$ cat config.mk
export PLATFORM = ihp-sg13g2
export DESIGN_NAME = if_id_buffer
export DESIGN_NICKNAME = d
export VERILOG_FILES = /design/src/rtl/if_id_buffer.sv
export SDC_FILE = /design/constraint.sdc
export NUM_CORES = 1
export LEC_CHECK = 0
export BUFFER_PORTS_ARGS = -buffer_cell sg13g2_buf_2
export CAP_MARGIN = 30
export CORE_MARGIN = 25
export CORE_UTILIZATION = 55
export CTS_CLUSTER_DIAMETER = 60
export DETAILED_ROUTE_END_ITERATION = 16
export HOLD_SLACK_MARGIN = 0.08
export PLACE_DENSITY_LB_ADDON = 0.15
export SYNTH_ARGS = -nofsm -noshare
export SYNTH_HDL_FRONTEND = slang
export SYNTH_SLANG_ARGS = --single-unit
$ cat constraint.sdc
create_clock -name clock -period 1.2 [get_ports clock]
set_clock_uncertainty 0.05 [all_clocks]
set_input_delay 0.06 -clock clock [delete_from_list [all_inputs] [get_ports clock]]
set_output_delay 0.06 -clock clock [all_outputs]
set_load 0.05 [all_outputs]
$ cat src/rtl/if_id_buffer.sv
// if_id_buffer: 2-entry IF/ID skid buffer with HALT tracking, branch flush and pc_stop back-pressure.
// Optional macro IF_ID_STATS_EN adds saturating stall_cycles / flushed_entries counters.
module if_id_buffer #(
    parameter int                DATA_W      = 16,
    parameter int                ADDR_W      = 16,
    parameter logic [3:0]        HALT_OPCODE = 4'hF,
    parameter logic [DATA_W-1:0] NOP_INSTR   = '0
) (
    input  logic              clock,
    input  logic              reset,
    input  logic              if_valid,
    input  logic [DATA_W-1:0] if_instruction,
    input  logic [ADDR_W-1:0] if_instruction_address,
    input  logic [ADDR_W-1:0] if_adder_result_address,
    output logic              if_pc_stop,
    input  logic              id_ready,
    output logic              id_valid,
    output logic [DATA_W-1:0] id_instruction,
    output logic [ADDR_W-1:0] id_pc,
    output logic [ADDR_W-1:0] id_pc_plus2,
    input  logic              flush,
    output logic              halted
`ifdef IF_ID_STATS_EN
    ,
    output logic [15:0]       stall_cycles,
    output logic [15:0]       flushed_entries
`endif
);
    localparam logic [1:0] RUN          = 2'd0;
    localparam logic [1:0] HALT_PENDING = 2'd1;
    localparam logic [1:0] HALTED       = 2'd2;

    logic [DATA_W-1:0] instr_q [2];
    logic [ADDR_W-1:0] pc_q    [2];
    logic [ADDR_W-1:0] pc2_q   [2];
    logic [1:0]        state_q, state_d, count_q, count_d;
    logic              rd_q, rd_d, wr_q, wr_d;
    logic              push, pop, is_halt;

    assign if_pc_stop     = (count_q == 2'd2) || (state_q != RUN);
    assign id_valid       = count_q != 2'd0;
    assign halted         = state_q == HALTED;
    assign push           = if_valid && !if_pc_stop;
    assign pop            = id_valid && id_ready;
    assign is_halt        = if_instruction[DATA_W-1 -: 4] == HALT_OPCODE;
    assign id_instruction = id_valid ? instr_q[rd_q] : NOP_INSTR;
    assign id_pc          = id_valid ? pc_q[rd_q] : '0;
    assign id_pc_plus2    = id_valid ? pc2_q[rd_q] : '0;

    // Once HALT is queued no more pushes happen, so the last entry to pop is the HALT.
    always_comb begin
        count_d = count_q + {1'b0, push} - {1'b0, pop};
        rd_d    = rd_q ^ pop;
        wr_d    = wr_q ^ push;
        state_d = state_q;
        if (push && is_halt)
            state_d = HALT_PENDING;
        else if (state_q == HALT_PENDING && pop && count_q == 2'd1)
            state_d = HALTED;
        if (flush) begin
            count_d = '0;
            rd_d    = 1'b0;
            wr_d    = 1'b0;
            state_d = RUN;
        end
    end

    always_ff @(posedge clock) begin
        if (reset) begin
            state_q <= RUN;
            count_q <= '0;
            rd_q    <= 1'b0;
            wr_q    <= 1'b0;
        end else begin
            state_q <= state_d;
            count_q <= count_d;
            rd_q    <= rd_d;
            wr_q    <= wr_d;
        end
    end

    always_ff @(posedge clock) begin
        if (push && !flush) begin
            instr_q[wr_q] <= if_instruction;
            pc_q[wr_q]    <= if_instruction_address;
            pc2_q[wr_q]   <= if_adder_result_address;
        end
    end

`ifdef IF_ID_STATS_EN
    logic [15:0] stall_q, flushed_q;
    logic [16:0] stall_sum, flushed_sum;

    assign stall_sum       = {1'b0, stall_q} + 17'(if_valid && if_pc_stop && state_q == RUN);
    assign flushed_sum     = {1'b0, flushed_q} + (flush ? 17'(count_q) + 17'(push) : 17'd0);
    assign stall_cycles    = stall_q;
    assign flushed_entries = flushed_q;

    always_ff @(posedge clock) begin
        if (reset) begin
            stall_q   <= '0;
            flushed_q <= '0;
        end else begin
            stall_q   <= stall_sum[16] ? 16'hFFFF : stall_sum[15:0];
            flushed_q <= flushed_sum[16] ? 16'hFFFF : flushed_sum[15:0];
        end
    end
`endif
endmodule

==> impl_metrics.env, run 1 <==
export IMPL_synth_flop_cell="dfrbpq_1"
export IMPL_rr_endpoint="pc_q[1][14]$_DFFE_PP_"
export IMPL_syn_inst=409
export IMPL_dieArea_um2=30700
export IMPL_ys_warnings_count=1
export IMPL_drcViolationCount=0
export IMPL_synth_area_leaders="dfrbpq_1 (58%), mux2_1 (20%), a21oi_1 (5.5%)"
export IMPL_final_core_util_pct=95.2
export IMPL_cts_max_level=4
export IMPL_hold_depth=3
export IMPL_hold_end="pc2_q[1][1]$_DFFE_PP_"
export IMPL_leakagePower_nw=259
export IMPL_worstSetupPathType="reg -> out"
export IMPL_regToRegSetupSlack_ns=-0.06
export IMPL_avgSynthCellArea_um2=21.1
export IMPL_die_width_um=175
export IMPL_core_area_um2=15000
export IMPL_slew_violations=0
export IMPL_dp_hpwl_mm=13.1
export IMPL_synth_top_area_share_pct=58.0
export IMPL_grt_pass1_wl_mm=29.8
export IMPL_clkLatencyLatePin_ns=0.34
export IMPL_fmax_mhz=769
export IMPL_cpPeakStageDelay_ns=0.25
export IMPL_startpoint_type="register"
export IMPL_layout_min_cycle_time_ns=1.30
export IMPL_ir_drop_mv=11.1
export IMPL_cts_buffers=17
export IMPL_syn_to_final_growth_pct=66.0
export IMPL_num_antenna_cells=0
export IMPL_fin_ws_ns=-0.0997
export IMPL_grt_usage_pct=8.68
export IMPL_antenna_found_initial=0
export IMPL_final_antenna_net_count=0
export IMPL_worstReg2RegStart="count_q[1]$_SDFF_PP0_"
export IMPL_crit_slowest_cell="dfrbpq_2"
export IMPL_worst_path_most_repeated_cell="buf_8"
export IMPL_period_share_pct=108
export IMPL_nets=787
export IMPL_routedWlPerCell_um=34.5
export IMPL_setup_tns_ns=-3.15
export IMPL_well_tap_count=0
export IMPL_path_cells="buf_8 > buf_16 > nand2b_1 > a21oi_2 > buf_8"
export IMPL_clock_sinks=102
export IMPL_violations="max-fanout violations, negative setup slack"
export IMPL_vias=4387
export IMPL_worst_slew_pin_slew_ns=0.217
export IMPL_ys_seq_elements=102
export IMPL_grt_pass1_vias=4173
export IMPL_drt_wl_total_mm=25.8
export IMPL_clockRootBuffer="buf_4"
export IMPL_min_path_type="in -> reg"
export IMPL_final_area_um2=14300
export IMPL_grt_start_max_net_pins=17
export IMPL_drv_fanout=1
export IMPL_placed_cell_area_um2=10500
export IMPL_cp_arrival_ns=1.19
export IMPL_synth_most_common_cell="dfrbpq_1"
export IMPL_power_density_nw_per_um2=685
export IMPL_firstDrtPassIters=4
export IMPL_hold_viol_final=0
export IMPL_hp_start="if_adder_result_address[1]"
export IMPL_place_gp_congestion=0.531
export IMPL_cp_max_fo=7
export IMPL_status="complete, but fails checks"
export IMPL_setup_violations=108
export IMPL_cp_required_ns=1.09
export IMPL_port_buffers=103
export IMPL_num_io_pins=104
export IMPL_gr_total_overflow=0
export IMPL_die_y_um=175
export IMPL_path_clk_slew_ns=0.04
export IMPL_synthTopCellsByCount="dfrbpq_1 (102), mux2_1 (97), a21oi_1 (52)"
export IMPL_reg2regPathDepth=7
export IMPL_fill_cells=220
export IMPL_slew_headroom_pct=91.3
export IMPL_rows=32
export IMPL_cts_buffer_depth=2
export IMPL_ys_seq_area_share_pct=58.0
export IMPL_syn_area_um2=8620
export IMPL_maxCapViolCount=0
export IMPL_synth_cell_type_count=24
export IMPL_drive_gt1_share_pct=34.1
export IMPL_drt_iter0_drc=458
export IMPL_vias_per_cell=5.87
export IMPL_end_kind="primary output"
export IMPL_rsz0062_at_grt="true"
export IMPL_cts_tree="built"
export IMPL_start_util_pct=57.3
export IMPL_yosysTopAreaCell="dfrbpq_1"
## worst max-delay path: cells and delay by family, from the launching register on
family | cells | cell delay (ns)
buffers and inverters | 3 | 0.33
AO/OA/AOI/OAI | 1 | 0.13
AND/OR/NAND/NOR | 1 | 0.14
flip-flops | 1 | 0.25
## repair_timing
action	in CTS	in global routing
endpoints found under the setup margin	49	137
pin swaps	7	41
setup buffers	5	20
hold endpoints to repair	102	0
resized for setup	163	131
hold buffers	53	0
## worst max-delay path by stage
stage               slack, ns  cells past startpoint                    start                     end
floorplan              -0.003                      6  state_q[0]$_SDFFE_PP0P_  pc2_q[1][10]$_DFFE_PP_
global placement         0.04                      6    count_q[0]$_SDFF_PP0_   pc_q[0][13]$_DFFE_PP_
detailed placement       0.03                      7    count_q[1]$_SDFF_PP0_      id_instruction[14]
CTS                     -0.05                      7          rd_q$_SDFF_PP0_       id_instruction[0]
global route            -0.18                      5          rd_q$_SDFF_PP0_      id_instruction[11]
finish                   -0.1                      5          rd_q$_SDFF_PP0_      id_instruction[11]
## routing by layer
layer	wire length [µm]	global-route usage, %	share of wire (%)
Metal5	0	0	0
Metal4	1680	0.159	6.5
Metal3	9540	12.3	37
Metal2	14600	23.5	56
## cell type report
cell class              instances  area, µm²  area share [%]
clock inverters                10       54.4           0.380
flip-flops and latches        102       5000            35.0
inverters                       5       29.0           0.203
clock buffers                  22        428            2.99
tie cells                     102        740            5.17
multi-input cells             273       3650            25.5
repair buffers                233       4410            30.8
## registers in the layout, indices dropped and copies added, names as in the netlist
signal / flops
instr_q: 32
pc2_q: 32
pc_q: 32
count_q: 2
state_q: 2
rd_q: 1
wr_q: 1
## layout by cell type, fill, tap and decap left out, types with 5 or more instances in the layout
cell type	Yosys	layout
buf_8	4	87
nor2_1	6	5
inv_1	5	14
nand2_2	1	21
nand2_1	51	31
buf_16	0	25
a21oi_2	0	48
dfrbpq_1	102	98
buf_2	4	59
tiehi	1	102
buf_1	18	28
dlygate4sd3_1	0	53
mux2_1	97	97
nand2b_1	49	47
## kinds of logic after synthesis
| logic type | share of synthesized area [%] |
|---|---|
| mux | 20.4 |
| simple gates | 11.8 |
| xor+xnor | 0.337 |
| buf+inv | 3.68 |
| other cells | 0.0842 |
| compound gates | 5.70 |
| flops | 58.0 |
## report_power, final
part | total [mW] | internal, mW | switching, mW
Sequential | 5.95 | 5.58 | 0.375
Combinational | 1.84 | 1.03 | 0.812
Clock | 2.02 | 1.08 | 0.936
## per-stage QoR
step | total power, mW | cells | hold slack, ns | worst slack (ns)
after floorplan | 6.69 | 510 | 0.127 | -0.00318
after global placement | 7.01 | 634 | 0.207 | 0.0395
after detailed placement | 7.08 | 637 | 0.210 | 0.0348
after CTS | 9.35 | 727 | 0.210 | -0.0528
after global routing | 10.1 | 747 | 0.208 | -0.185
final | 9.81 | 747 | 0.237 | -0.0997
Note: power is estimated with default switching activity, not from simulation.
==> run 2, diff against run 1 <==
Settings changed: CORE_UTILIZATION 55 to 50.
Clock period 1.2 ns to 1.05 ns, I/O delays scaled along.
==> impl_metrics.env, run 2 (same netlist as run 1, synthesis figures left out) <==
export IMPL_status="complete, but fails checks"
export IMPL_violations="max-fanout violations, negative setup slack"
export IMPL_grt_pass1_vias=4283
export IMPL_power_density_nw_per_um2=758
export IMPL_drt_metal2_wl_mm=12.5
export IMPL_antenna_found_initial=0
export IMPL_vias_per_cell=5.17
export IMPL_timing_hold_ws_ns=0.224
export IMPL_slew_violations=0
export IMPL_cts_tree="built"
export IMPL_path_delay_family="buffers and inverters"
export IMPL_min_path_type="in -> reg"
export IMPL_ir_drop_mv=12.2
export IMPL_num_antenna_cells=0
export IMPL_startpoint_type="register"
export IMPL_hold_viol_final=0
export IMPL_fmax_mhz=797
export IMPL_final_area_um2=14600
export IMPL_cpPeakStageDelay_ns=0.20
export IMPL_firstDrtPassIters=4
export IMPL_path_cells="buf_1 > nand2b_1 > nand2_2 > nor4_2 > buf_2 > buf_8 > buf_16 > mux2_1"
export IMPL_well_tap_count=0
export IMPL_rr_endpoint="pc_q[0][3]$_DFFE_PP_"
export IMPL_post_place_ws_ns=-0.0895
export IMPL_nets=789
export IMPL_num_io_pins=104
export IMPL_die_width_um=181
export IMPL_dieArea_um2=32900
export IMPL_mostFrequentLayoutCell="tiehi"
export IMPL_worstSetupPathType="reg -> reg"
export IMPL_rows=34
export IMPL_grt_start_max_net_pins=17
export IMPL_grt_usage_pct=8.01
export IMPL_vias=3869
export IMPL_clock_sinks=102
export IMPL_cp_startpoint="count_q[1]$_SDFF_PP0_"
export IMPL_gr_total_overflow=0
export IMPL_cp_arrival_ns=1.42
export IMPL_clkLatencyLatePin_ns=0.34
export IMPL_wl_metal3_mm=7.75
export IMPL_worst_path_buf_inv=4
export IMPL_grt_pass1_wl_mm=30.3
export IMPL_placed_cell_area_um2=10900
export IMPL_crit_slowest_cell="dfrbpq_2"
export IMPL_start_util_pct=51.4
export IMPL_syn_to_final_growth_pct=68.8
export IMPL_layout_min_cycle_time_ns=1.25
export IMPL_port_buffers=103
export IMPL_most_common_layout_cells="tiehi (102), buf_8 (99), dfrbpq_1 (98)"
export IMPL_clockRootBuffer="buf_4"
export IMPL_final_antenna_net_count=0
export IMPL_rsz0062_at_grt="true"
export IMPL_period_share_pct=120
export IMPL_leakagePower_nw=339
export IMPL_cp_required_ns=1.22
export IMPL_slew_headroom_pct=91.7
export IMPL_routedWlPerCell_um=27.6
export IMPL_core_area_um2=16800
export IMPL_fin_ws_ns=-0.205
export IMPL_reg2regPathDepth=8
export IMPL_top_regs="instr_q (32), pc2_q (32), pc_q (32)"
export IMPL_fill_cells=443
export IMPL_drt_wl_total_mm=20.7
export IMPL_end_kind="register"
export IMPL_drcViolationCount=0
export IMPL_cts_buffer_depth=2
export IMPL_maxCapViolCount=0
export IMPL_cp_max_fo=6
export IMPL_path_clk_slew_ns=0.04
export IMPL_regToRegSetupSlack_ns=-0.20
export IMPL_path_depth=8
export IMPL_drt_iter0_drc=187
export IMPL_die_y_um=181
export IMPL_wl_metal4_um=490
export IMPL_place_gp_congestion=0.488
export IMPL_setup_violations=145
export IMPL_setup_tns_ns=-21.46
export IMPL_cts_max_level=4
export IMPL_drv_fanout=1
export IMPL_worst_slew_pin_slew_ns=0.208
export IMPL_cts_buffers=17
export IMPL_worstReg2RegStart="count_q[1]$_SDFF_PP0_"
export IMPL_drive_gt1_share_pct=35.6
export IMPL_final_core_util_pct=86.8
export IMPL_crit_end="pc_q[0][3]$_DFFE_PP_"
export IMPL_dp_hpwl_mm=13.6
-- run 2: cell types whose count changed in the layout (fill, tap and decap cells not counted), moves of 3 or more --
cell,change
nand2_1,+3
nand2_2,-3
buf_1,-10
buf_8,+12
-- run 2: power breakdown --
group / internal (mW) / switching (mW)
clock: 1.23 / 0.994
sequential: 6.38 / 0.355
combinational: 1.23 / 0.852
-- run 2: timing repair --
item                                    4_1_cts  5_1_grt
endpoints found under the hold margin       102        0
hold buffers                                 52        0
endpoints found under the setup margin      139      149
setup buffers                                21        7
resized for setup                           199       63
pin swaps                                     7       30
-- run 2: worst reg2reg max path, stage by stage, from the launching register on --
cell	delay (ns)
dfrbpq_2	0.20
buf_1	0.07
nand2b_1	0.05
nand2_2	0.10
nor4_2	0.19
buf_2	0.14
buf_8	0.09
buf_16	0.08
mux2_1	0.17
-- run 2: metrics by stage --
step,std cells,total power [mW]
floorplan,510,7.69
detailed placement,641,8.17
global route,749,11.4
CTS,746,10.9
finish,749,11.0
global placement,641,8.10
-- run 2: per-layer routing --
layer   share of wire [%]  global-route usage, %  vias up
Metal5                  0                      0        -
Metal4                2.4                  0.282        0
Metal3                 37                   11.4       66
Metal2                 60                   21.6     1761
Metal1                  -                      -     2042
-- run 2: final cells by class --
| cell class | count | area, µm² | area share [%] |
|---|---|---|---|
| timing repair buffer | 235 | 4640 | 31.9 |
| sequential | 102 | 5000 | 34.4 |
| tie | 102 | 740 | 5.09 |
| inverter | 5 | 39.9 | 0.274 |
| clock buffer | 22 | 428 | 2.94 |
| multi-input combinational | 273 | 3650 | 25.1 |
| clock inverter | 10 | 54.4 | 0.374 |
-- run 2: worst min-delay path by stage --
stage                               startpoint                       to  slack [ns]  cells past startpoint
detailed placement  if_instruction_address[10]    pc_q[1][10]$_DFFE_PP_        0.20                      2
finish              if_instruction_address[15]    pc_q[1][15]$_DFFE_PP_        0.22                      3
global route        if_instruction_address[15]    pc_q[1][15]$_DFFE_PP_        0.21                      3
floorplan                             id_ready  state_q[1]$_SDFFE_PP0P_        0.12                      2
global placement     if_instruction_address[6]     pc_q[0][6]$_DFFE_PP_        0.20                      2
CTS                                   if_valid  instr_q[1][7]$_DFFE_PP_        0.17                      6
